[src/rtl/vga_frame_reader.sv]
// vga_frame_reader: VGA scan-out of a centred gray image from shared RAM; define VGA_BORDER_EN for a white outline.
// Latency: address issued at the counter position; sync, blank and RGB follow one pixel (2 clk) later, aligned.
// Backpressure: none, free-running; the RAM must return q one clk after rdaddress.
module vga_frame_reader #(
    parameter int IMG_W     = 256,
    parameter int IMG_H     = 256,
    parameter int X0        = 192,
    parameter int Y0        = 112,
    parameter int BUF1_BASE = 65536,
    parameter int H_VIS     = 640,
    parameter int H_SYNC_S  = 656,
    parameter int H_SYNC_E  = 751,
    parameter int H_TOTAL   = 800,
    parameter int V_VIS     = 480,
    parameter int V_SYNC_S  = 490,
    parameter int V_SYNC_E  = 491,
    parameter int V_TOTAL   = 525
) (
    input  logic        clk,
    input  logic        reset,
    input  logic        switch,
    input  logic [31:0] q,
    output logic [16:0] rdaddress,
    output logic        vgaclk,
    output logic        hsync,
    output logic        vsync,
    output logic        sync_b,
    output logic        blank_b,
    output logic [7:0]  red,
    output logic [7:0]  green,
    output logic [7:0]  blue
);
    localparam int HBW = $clog2(H_TOTAL);
    localparam int VBW = $clog2(V_TOTAL);

    localparam logic [HBW-1:0] H_LAST  = HBW'(H_TOTAL - 1);
    localparam logic [HBW-1:0] H_VIS_C = HBW'(H_VIS);
    localparam logic [HBW-1:0] H_SS    = HBW'(H_SYNC_S);
    localparam logic [HBW-1:0] H_SE    = HBW'(H_SYNC_E);
    localparam logic [HBW-1:0] X_LO    = HBW'(X0);
    localparam logic [HBW-1:0] X_HI    = HBW'(X0 + IMG_W);
    localparam logic [VBW-1:0] V_LAST  = VBW'(V_TOTAL - 1);
    localparam logic [VBW-1:0] V_VIS_C = VBW'(V_VIS);
    localparam logic [VBW-1:0] V_SS    = VBW'(V_SYNC_S);
    localparam logic [VBW-1:0] V_SE    = VBW'(V_SYNC_E);
    localparam logic [VBW-1:0] Y_LO    = VBW'(Y0);
    localparam logic [VBW-1:0] Y_HI    = VBW'(Y0 + IMG_H);

    logic           r_vgaclk;
    logic           r_sw_meta;
    logic           r_sw_sync;
    logic [HBW-1:0] r_hcnt;
    logic [VBW-1:0] r_vcnt;
    logic [16:0]    r_ptr;
    logic [16:0]    r_rdaddress;
    logic           r_d_hs;
    logic           r_d_vs;
    logic           r_d_vis;
    logic           r_d_win;
    logic           r_d_border;
    logic           r_hsync;
    logic           r_vsync;
    logic           r_blank_b;
    logic [7:0]     r_pix;

    logic w_pe;
    logic w_hwrap;
    logic w_vwrap;
    logic w_frame_start;
    logic w_win;
    logic w_vis;
    logic w_hs_n;
    logic w_vs_n;
    logic w_border;
    logic w_unused_q;

    assign w_pe          = r_vgaclk;
    assign w_hwrap       = (r_hcnt == H_LAST);
    assign w_vwrap       = (r_vcnt == V_LAST);
    assign w_frame_start = (r_hcnt == '0) && (r_vcnt == '0);
    assign w_vis         = (r_hcnt < H_VIS_C) && (r_vcnt < V_VIS_C);
    assign w_win         = (r_hcnt >= X_LO) && (r_hcnt < X_HI) && (r_vcnt >= Y_LO) && (r_vcnt < Y_HI);
    assign w_hs_n        = !((r_hcnt >= H_SS) && (r_hcnt <= H_SE));
    assign w_vs_n        = !((r_vcnt >= V_SS) && (r_vcnt <= V_SE));
    assign w_unused_q    = ^q[31:8];

`ifdef VGA_BORDER_EN
    localparam logic [HBW-1:0] X_RING = HBW'(X0 - 1);
    localparam logic [VBW-1:0] Y_RING = VBW'(Y0 - 1);
    logic w_ring_x;
    logic w_ring_y;
    assign w_ring_x = (r_hcnt >= X_RING) && (r_hcnt <= X_HI);
    assign w_ring_y = (r_vcnt >= Y_RING) && (r_vcnt <= Y_HI);
    assign w_border = w_ring_x && w_ring_y && !w_win;
`else
    assign w_border = 1'b0;
`endif

    always_ff @(posedge clk or negedge reset) begin
        if (!reset) begin
            r_vgaclk  <= 1'b0;
            r_sw_meta <= 1'b0;
            r_sw_sync <= 1'b0;
        end else begin
            r_vgaclk  <= ~r_vgaclk;
            r_sw_meta <= switch;
            r_sw_sync <= r_sw_meta;
        end
    end

    always_ff @(posedge clk or negedge reset) begin
        if (!reset) begin
            r_hcnt <= '0;
            r_vcnt <= '0;
        end else if (w_pe) begin
            if (w_hwrap) begin
                r_hcnt <= '0;
                r_vcnt <= w_vwrap ? '0 : r_vcnt + 1'b1;
            end else begin
                r_hcnt <= r_hcnt + 1'b1;
            end
        end
    end

    // Loading the base only at frame start is what latches the buffer choice for a whole frame.
    always_ff @(posedge clk or negedge reset) begin
        if (!reset) begin
            r_ptr       <= '0;
            r_rdaddress <= '0;
        end else if (w_pe) begin
            if (w_frame_start) begin
                r_ptr <= r_sw_sync ? 17'(BUF1_BASE) : 17'd0;
            end else if (w_win) begin
                r_ptr       <= r_ptr + 1'b1;
                r_rdaddress <= r_ptr;
            end
        end
    end

    // Flags wait one pixel in the d-stage so they leave together with the RAM data for the same position.
    always_ff @(posedge clk or negedge reset) begin
        if (!reset) begin
            r_d_hs     <= 1'b1;
            r_d_vs     <= 1'b1;
            r_d_vis    <= 1'b0;
            r_d_win    <= 1'b0;
            r_d_border <= 1'b0;
            r_hsync    <= 1'b1;
            r_vsync    <= 1'b1;
            r_blank_b  <= 1'b0;
            r_pix      <= 8'h00;
        end else if (w_pe) begin
            r_d_hs     <= w_hs_n;
            r_d_vs     <= w_vs_n;
            r_d_vis    <= w_vis;
            r_d_win    <= w_win && w_vis;
            r_d_border <= w_border && w_vis;
            r_hsync    <= r_d_hs;
            r_vsync    <= r_d_vs;
            r_blank_b  <= r_d_vis;
            if (r_d_win) begin
                r_pix <= q[7:0];
            end else if (r_d_border) begin
                r_pix <= 8'hFF;
            end else begin
                r_pix <= 8'h00;
            end
        end
    end

    assign rdaddress = r_rdaddress;
    assign vgaclk    = r_vgaclk;
    assign hsync     = r_hsync;
    assign vsync     = r_vsync;
    assign sync_b    = 1'b0;
    assign blank_b   = r_blank_b;
    assign red       = r_pix;
    assign green     = r_pix;
    assign blue      = r_pix;
endmodule

[config.mk]
export PLATFORM = asap7
export DESIGN_NAME = vga_frame_reader
export DESIGN_NICKNAME = d
export VERILOG_FILES = /design/src/rtl/vga_frame_reader.sv
export SDC_FILE = /design/constraint.sdc
export NUM_CORES = 1
export LEC_CHECK = 0
export ABC_AREA = 0
export ABC_CLOCK_PERIOD_IN_PS = 320
export BUFFER_PORTS_ARGS = -buffer_cell BUFx2_ASAP7_75t_R
export CORE_MARGIN = 2.5
export CORE_UTILIZATION = 56
export CORNER = BC
export DETAILED_ROUTE_END_ITERATION = 12
export GPL_ROUTABILITY_DRIVEN = 0
export GPL_TIMING_DRIVEN = 0
export PLACE_DENSITY = 0.82
export SYNTH_ARGS = -nofsm -noshare
export SYNTH_HDL_FRONTEND = slang
export SYNTH_SLANG_ARGS = --single-unit
[constraint.sdc]
# times in ps, capacitances in fF
create_clock -name clk -period 320 [get_ports clk]
set_clock_uncertainty 10 [all_clocks]
set_input_delay 16 -clock clk [delete_from_list [all_inputs] [get_ports clk]]
set_output_delay 16 -clock clk [all_outputs]
set_load 10 [all_outputs]
==> metrics.yaml, run 1 <==
detailed_routing:
  wl_m4_microns: 112
  dr_wl_m3_microns: 536
  drt_pass1_iterations: 4
  drcViolationCount: 0
  first_iter_violations: 91
  post_drt_wl_per_cell_microns: 1.797
  via_per_inst: 6.494
  wl_microns: 1091
  wl_m2_microns: 409
  route.vias.total: 3942
  ant_nets: 0
logic_synthesis:
  ys_types: 31
  yosys_warnings: 1
  yosys.area.top_type: "DFFASRHQNx1"
  synth_seq_cells: 72
  synth_ff_type: "DFFASRHQNx1"
  synth-simple-area-share: 0.1754
  synth_top_area_frac: 0.5081
  avgSynthCellArea_sq_um: 0.1480
  async_reset_ff_frac: 1.000
  synthAdderAreaFrac: 0
  synth_xor_area_frac: 0.04180
  synth_area_leaders: "DFFASRHQNx1 (51%), OA21x2 (5.7%), BUFx2 (4.6%), INVx1 (4.2%), NAND2x1 (3.3%)"
  synth_cells: 363
  ys_seq_area_frac: 0.5081
  synth_area_sq_um: 53.71
  synth_comb_area_leader: "compound AO/OA/AOI/OAI gates"
  synth-compound-area-share: 0.1838
power_and_ir_drop:
  ir_drop_uv: 2199
  powerDensity_mw_per_mm2: 6129
  power_leakage_uw: 0.03442
critical_path:
  crit_family: "simple AND/OR/NAND/NOR gates"
  crit_path_cell_trace: "OR5x1 > OR5x1 > OR5x1 > OR4x1 > XOR2x2"
  end_kind: "flop"
  worst_ep_arrival_time_ps: 304
  worst_path_max_delay_cell: "DFFASRHQNx1"
  max_stage_delay_ps: 60
  path_common_cell: "OR5x1"
  cp.required_ps: 344
  cp_num_buf_inv: 0
  setup.worst_path.start_class: "flop"
  criticalPathCategory: "flop to flop"
  worstPathMaxFanout: 6
placed_design:
  dp_cells: 559
  pre_cts_ws_ps: 48.32
  portBuffers: 55
  placed_area_sq_um: 62.87
  dp_hpwl_microns: 794.1
clock_tree:
  clock_path_buffers: 2
  clk_pin_slew_ps: 30
  cts-buffers-inserted: 9
  clock-root-buffer: "BUFx2"
  clk_latency_ps: 48
  cts_sinks: 72
  cts_tree: "built"
  htree_num_levels: 3
global_routing:
  grt_pass1_wl_microns: 1756
  grt_max_degree: 73
  grt_pass1_vias: 3518
  track_usage: 0.06184
  grt_overflow: 0
sta:
  rsz0062_at_grt: "false"
  hold_violations: 1
  hold_slack_ps: -0.05320
  fmax_mhz: 3579
  min_period_ps: 279.4
  tightestPinTransition_ps: 236.9
  slew_violations: 0
  fin_ws_ps: 40.58
  fin_crit_sh: 0.8732
  tns_ps: 0
  setup_viol_count_final: 0
  slew_headroom: 0.2597
floorplanning:
  dieArea_sq_um: 218.8
  core-area_sq_um: 91.85
  rows: 35
  initial_utilization: 0.5848
  die_w_microns: 14.79
  ios: 81
  die_height_microns: 14.79
finish:
  layout-drive-gt1-share: 0.3724
  fillers: 449
  instances_no_fill: 607
  antenna_cells: 0
  final_area_sq_um: 66.46
  areaGrowthSynthToFinish_pct: 23.72
  fin_nets: 567
run_status:
  failed_checks: "negative hold slack"
  status: "complete, but fails checks"
job:
  max_cap_viol_count: 0
worst_hold_path:
  hp-class: "input port to async pin"
==> report_power, final <==
| part | total [uW] | internal [uW] | switching, uW |
|---|---|---|---|
| logic | 25.3 | 7.41 | 17.8 |
| clock network | 185 | 54.5 | 130 |
| registers | 198 | 197 | 0.129 |
| total | 407 | 259 | 148 |
==> kinds of logic after synthesis <==
logic type | after synthesis
XOR/XNOR | 14
AND/OR/NAND/NOR | 100
flip-flops | 72
buffers and inverters | 86
other | 2
AO/OA/AOI/OAI | 89
==> registers in the layout, indices dropped and copies added (netlist names), 8 cells and up <==
register	cells
r_vcnt	10
r_ptr	17
blue	8
rdaddress	17
r_hcnt	10
==> worst reg2reg max path, delay by kind of cell (launching register included) <==
kind	cells	stage delay [ps]
and+or+nand+nor	4	171
DFF	1	60
xor gates and xnor gates	1	25
==> Yosys cell counts, drive strengths merged, types with 4 or more instances <==
| cell type | n |
|---|---|
| AND2 | 9 |
| AND3 | 9 |
| AND4 | 9 |
| AO21 | 16 |
| AO22 | 8 |
| AO32 | 4 |
| AOI21 | 9 |
| BUF | 35 |
| DFFASRHQN | 72 |
| INV | 51 |
| NAND2 | 20 |
| NOR2 | 12 |
| OA21 | 30 |
| OAI21 | 13 |
| OR2 | 6 |
| OR3 | 15 |
| OR4 | 9 |
| OR5 | 8 |
| XNOR2 | 4 |
| XOR2 | 10 |
==> what timing repair did <==
action | 4_1_cts | 5_1_grt
hold buffers | 29 | 3
setup buffers | 0 | 0
endpoints found under the hold margin | 9 | 3
gates resized for setup | 0 | 0
==> final timing paths <==
check | from | endpoint | slack, ps | cells after the start
min in group clk | q[4] | blue[4] | 3 | 5
max in group asynchronous | reset | vsync | 208 | 1
min | reset | rdaddress[4] | -0.05 | 1
min reg2reg | r_sw_meta | r_sw_sync | 21 | 1
max reg2reg | r_hcnt[1] | r_vcnt[8] | 41 | 5
max | r_hcnt[1] | r_vcnt[8] | 41 | 5
==> through the flow <==
step / hold WS [ps] / power (uW) / utilization
floorplan: -19.79 / 213.4 / -
global placement: 7.163 / 222.6 / 0.6844
detailed placement: 7.168 / 222.6 / 0.6844
CTS: 1.348 / 408.5 / 0.7211
global route: 0.03074 / 423.7 / 0.7235
finish: -0.05320 / 407.3 / 0.7235
==> final cells by class <==
class	instances	area, sq um	area share
sequential	72	27.29	0.4107
multi-input combinational	203	21.53	0.3240
clock buffer	10	0.7290	0.01097
tap	70	2.041	0.03072
tie	73	3.193	0.04805
timing repair buffer	87	6.342	0.09544
buffer	35	2.566	0.03861
clock inverter	6	0.5249	0.007898
inverter	51	2.231	0.03357
==> metal layers <==
layer | vias to the layer above | GRT usage | part of all wire
M7 | - | 0 | 0
M6 | 0 | 0 | 0
M5 | 0 | 0.01715 | 0.029
M4 | 33 | 0.02050 | 0.10
M3 | 271 | 0.1204 | 0.49
M2 | 2163 | 0.1433 | 0.37
M1 | 1475 | - | -
==> cell usage in the layout (no fill, tap or decap) <==
master       count
XOR2x2          10
INVx5            2
DFFASRHQNx1     72
TIEHIx1         72
OR2x2            6
INVx1           51
OR3x1           15
INVx3            2
BUFx2          131
OR5x1            8
OA21x2          30
AND3x1           9
AOI21x1          9
AO22x1           8
NOR2x1          12
AO32x1           4
OAI22x1          1
INVx4            2
OR4x1            9
AO21x1          16
OA31x2           1
AND5x1           1
OAI21x1         13
BUFx3            1
TIELOx1          1
AOI22x1          2
OA211x2          2
AO221x1          3
NAND3x1          1
AND2x2           9
NAND2x1         20
XNOR2x2          4
NOR3x1           1
AND4x1           9
No activity file was read; power rests on OpenSTA's default activity.
==> run 2: changes to the inputs <==
--- a/config.mk
+++ b/config.mk
@@ -8,13 +8,15 @@
 export ABC_AREA = 0
 export ABC_CLOCK_PERIOD_IN_PS = 320
 export BUFFER_PORTS_ARGS = -buffer_cell BUFx2_ASAP7_75t_R
+export CELL_PAD_IN_SITES_DETAIL_PLACEMENT = 1
+export CELL_PAD_IN_SITES_GLOBAL_PLACEMENT = 2
 export CORE_MARGIN = 2.5
-export CORE_UTILIZATION = 56
+export CORE_UTILIZATION = 37
 export CORNER = BC
 export DETAILED_ROUTE_END_ITERATION = 12
 export GPL_ROUTABILITY_DRIVEN = 0
 export GPL_TIMING_DRIVEN = 0
-export PLACE_DENSITY = 0.82
+export PLACE_DENSITY_LB_ADDON = 0.1
 export SYNTH_ARGS = -nofsm -noshare
 export SYNTH_HDL_FRONTEND = slang
 export SYNTH_SLANG_ARGS = --single-unit
==> metrics.yaml, run 2 (synthesis results as in run 1) <==
finish:
  areaGrowthSynthToFinish_pct: 24.62
  layout_commonest_cell: "BUFx2"
  layout-drive-gt1-share: 0.3665
  fin_nets: 563
  fillers: 963
  regArea_sq_um: 27.29
  final_cell_mix: "BUFx2 (121), DFFASRHQNx1 (72), TIEHIx1 (72), INVx1 (51), OA21x2 (30)"
  multi_input_area_sq_um: 21.53
  antenna_cells: 0
job:
  max_cap_viol_count: 0
detailed_routing:
  post_drt_wl_per_cell_microns: 1.937
  ant_nets: 0
  via_per_inst: 6.197
  route.vias.total: 3830
  drcViolationCount: 0
  wl_microns: 1197
  drt_pass1_iterations: 4
  first_iter_violations: 93
global_routing:
  grt_overflow: 0
  grt_pass1_vias: 3661
  grt_pass1_wl_microns: 1913
  track_usage: 0.05132
  grt_max_degree: 73
floorplanning:
  die_height_microns: 17.05
  initial_utilization: 0.3859
  core-area_sq_um: 139.2
  ios: 81
  dieArea_sq_um: 290.6
  rows: 43
  die_w_microns: 17.05
critical_path:
  reg2regPathDepth: 7
  path_common_cell: "BUFx2"
  end_kind: "flop"
  cp.required_ps: 344
  rrSetupSlack_ps: 40
  worstPathMaxFanout: 10
  cp_num_buf_inv: 3
  r2r-start: "vgaclk"
  criticalPathCategory: "flop to flop"
  crit_family: "simple AND/OR/NAND/NOR gates"
  worst_ep_arrival_time_ps: 304
  r2r-end: "r_ptr[14]"
  setup.worst_path.start_class: "flop"
  max_stage_delay_ps: 51
  worst_path_max_delay_cell: "AND5x1"
  crit_path_cell_trace: "BUFx2 > INVx1 > AND5x1 > NAND2x1 > BUFx2 > OAI21x1 > OA21x2"
sta:
  hold_slack_ps: 4.656
  slew_headroom: 0.1850
  tns_ps: 0
  tightestPinTransition_ps: 260.8
  fmax_mhz: 3574
  rsz0062_at_grt: "false"
  fin_crit_sh: 0.8744
  hold_violations: 0
  min_period_ps: 279.8
  slew_violations: 0
  setup_viol_count_final: 0
clock_tree:
  post_cts.repair.setup_buffers: 0
  cts_sinks: 72
  clk_pin_slew_ps: 16
  cts-buffers-inserted: 9
  clk_latency_ps: 47
  clock_path_buffers: 2
  clock-root-buffer: "BUFx4"
  postCtsHoldBufs: 28
  cts_tree: "built"
  htree_num_levels: 3
  cts_resized: 0
worst_hold_path:
  hp-class: "input port to async pin"
placed_design:
  portBuffers: 55
  dp_hpwl_microns: 867.9
power_and_ir_drop:
  power_leakage_uw: 0.03458
  powerDensity_mw_per_mm2: 6640
  ir_drop_uv: 2390
run_status:
  status: "complete, no violations"
## run 2: changes by cell type in the layout (fill, tap and decap cells not counted)
cell / change
BUFx2: -10
BUFx4: +9
BUFx8: +2
INVx3: -2
INVx4: -2
INVx5: -2
## run 2: layout make-up
type	instances	share of cell area
Buffer	35	0.03834
Sequential cell	72	0.4078
Tie cell	73	0.04770
Clock buffer	15	0.02331
Timing Repair Buffer	83	0.09039
Multi-Input combinational cell	203	0.3217
Tap cell	86	0.03746
Inverter	51	0.03333
## run 2: report_power, final
group          internal (uW)  total [uW]  switching, uW
Sequential               199         199          0.128
Clock                    111         221            111
Combinational           6.60        24.3           17.7
Total                    316         444            129
## run 2: how the worst max path moves through the flow
stage                     cells past startpoint  startpoint        end  slack, ps
after floorplan                               5   r_hcnt[0]  r_vcnt[8]         62
after global placement                        5   r_hcnt[0]  r_vcnt[8]         45
after detailed placement                      5   r_hcnt[0]  r_vcnt[8]         45
after CTS                                     5   r_hcnt[0]  r_vcnt[8]         41
after global routing                          7      vgaclk  r_ptr[14]         31
final                                         7      vgaclk  r_ptr[14]         40
## run 2: metal layers
metal,routed length (microns),global-route usage,part of all wire,up-vias
M6,0,0,0,0
M1,-,-,-,1466
M5,34,0.01591,0.028,0
M2,514,0.1202,0.43,2176
M4,95,0.01929,0.079,38
M7,0,0,0,-
M3,552,0.09559,0.46,150
## run 2: through the flow
step | cell area (sq um) | setup slack, ps | instances | power [uW] | utilization
final | 66.94 | 40.20 | 618 | 444.5 | 0.4809
after detailed placement | 63.34 | 44.70 | 575 | 223.0 | 0.4551
after floorplan | 56.82 | 61.69 | 434 | 213.4 | -
after CTS | 66.94 | 41.03 | 618 | 449.4 | 0.4809
after global routing | 66.94 | 31.40 | 618 | 462.0 | 0.4809
after global placement | 63.34 | 45.16 | 575 | 222.9 | 0.4551
==> run 3: changes to the inputs <==
--- a/config.mk
+++ b/config.mk
@@ -15,7 +15,7 @@
 export CORNER = BC
 export DETAILED_ROUTE_END_ITERATION = 12
 export GPL_ROUTABILITY_DRIVEN = 0
-export GPL_TIMING_DRIVEN = 0
+export GPL_TIMING_DRIVEN = 1
 export PLACE_DENSITY_LB_ADDON = 0.1
 export SYNTH_ARGS = -nofsm -noshare
 export SYNTH_HDL_FRONTEND = slang
==> metrics.yaml, run 3 (synthesis results as in run 1) <==
worst_hold_path:
  hp-start: "switch"
  hold_path_end: "r_sw_meta"
  hp-class: "input port to flop"
  hold_path_depth: 5
detailed_routing:
  via_per_inst: 6.216
  drcViolationCount: 0
  wl_microns: 1159
  ant_nets: 0
  first_iter_violations: 105
  drt_pass1_iterations: 3
  route.vias.total: 3686
  wl_m2_microns: 515
  dr_wl_m3_microns: 536
  wl_m4_microns: 71
  post_drt_wl_per_cell_microns: 1.954
clock_tree:
  clk_pin_slew_ps: 17
  clock-root-buffer: "BUFx4"
  post_cts.repair.setup_buffers: 0
  cts_resized: 0
  cts_tree: "built"
  htree_num_levels: 3
  clk_latency_ps: 47
  cts_sinks: 72
  clock_path_buffers: 2
  postCtsHoldBufs: 32
  cts-buffers-inserted: 9
placed_design:
  dp_hpwl_microns: 823
  portBuffers: 55
finish:
  fin_nets: 537
  final_cell_mix: "BUFx2 (88), DFFASRHQNx1 (72), TIEHIx1 (72), INVx1 (51), OA21x2 (30)"
  multi_input_area_sq_um: 21.53
  regArea_sq_um: 27.29
  layout_commonest_cell: "BUFx2"
  layout-drive-gt1-share: 0.3353
  antenna_cells: 0
  fillers: 947
  areaGrowthSynthToFinish_pct: 22.04
sta:
  min_period_ps: 274.2
  fmax_mhz: 3647
  hold_violations: 0
  tightestPinTransition_ps: 96.74
  rsz0062_at_grt: "false"
  slew_violations: 0
  fin_crit_sh: 0.8569
  tns_ps: 0
  slew_headroom: 0.6977
  setup_viol_count_final: 0
critical_path:
  end_kind: "flop"
  r2r-start: "r_hcnt[0]"
  rrSetupSlack_ps: 46
  reg2regPathDepth: 5
  cp.required_ps: 343
  r2r-end: "r_vcnt[8]"
  criticalPathCategory: "flop to flop"
  worstPathMaxFanout: 6
  worst_ep_arrival_time_ps: 297
  setup.worst_path.start_class: "flop"
floorplanning:
  die_w_microns: 17.05
  initial_utilization: 0.3859
  dieArea_sq_um: 290.6
  core-area_sq_um: 139.2
  die_height_microns: 17.05
  ios: 81
  rows: 43
power_and_ir_drop:
  seqPwrFrac: 0.409
  p_int_uw: 348.6
  ir_drop_uv: 3094
  switchingPower_uw: 136.2
  switching_share: 0.2809
  p_comb_frac: 0.054
  powerDensity_mw_per_mm2: 7395
  p_total_uw: 484.8
  power_leakage_uw: 0.03300
  clock_power_share: 0.537
global_routing:
  grt_pass1_wl_microns: 1847
  track_usage: 0.04982
  grt_overflow: 0
  grt_max_degree: 36
  grt_pass1_vias: 3439
job:
  max_cap_viol_count: 0
run_status:
  status: "complete, no violations"
run 3: final cells by class:
type	count	area share
inverters	51	0.03403
flip-flops and latches	72	0.4164
well taps	86	0.03826
clock buffers	15	0.02847
repair buffers	92	0.1043
clock inverters	1	0.001335
tie cells	73	0.04871
multi-input cells	203	0.3285
run 3: worst max-delay path by stage:
stage / startpoint / endpoint / cells after the start
final: r_hcnt[0] / r_vcnt[8] / 5
after global routing: r_hcnt[8] / r_ptr[7] / 6
after CTS: r_hcnt[0] / r_vcnt[8] / 5
after detailed placement: r_hcnt[0] / r_vcnt[8] / 5
after global placement: r_hcnt[0] / r_vcnt[8] / 5
after floorplan: r_hcnt[0] / r_vcnt[8] / 5
run 3: critical path, stage by stage, from the launching register on:
cell         delay (ps)
DFFASRHQNx1          58
OR5x1                49
OR5x1                40
OR5x1                47
OR4x1                31
XOR2x2               25
run 3: metal layers:
metal,GRT usage,vias to the layer above,share of wire
M7,0,-,0
M6,0,0,0
M5,0.01788,0,0.031
M4,0.01546,39,0.061
M3,0.09205,136,0.46
M2,0.1183,2096,0.44
M1,-,1415,-
run 3: per-stage QoR:
stage / instances / worst slack [ps] / util / cell area, sq um / hold slack [ps]
after floorplan: 434 / 61.69 / - / 56.82 / -19.79
after global placement: 545 / 48.78 / 0.4402 / 61.27 / 7.186
after detailed placement: 545 / 47.64 / 0.4402 / 61.27 / 7.360
after CTS: 593 / 44.18 / 0.4710 / 65.55 / 2.051
after global routing: 593 / 37.58 / 0.4710 / 65.55 / 1.365
final: 593 / 45.79 / 0.4710 / 65.55 / 3.925
run 3: power groups by stage:
stage                     combinational [uW]  sequential [uW]  clock (uW)
after floorplan                         9.27              204           0
final                                   26.0              198         260
after global routing                    28.1              198         277
after CTS                               25.8              198         268
after global placement                  19.2              204           0
after detailed placement                19.3              204           0
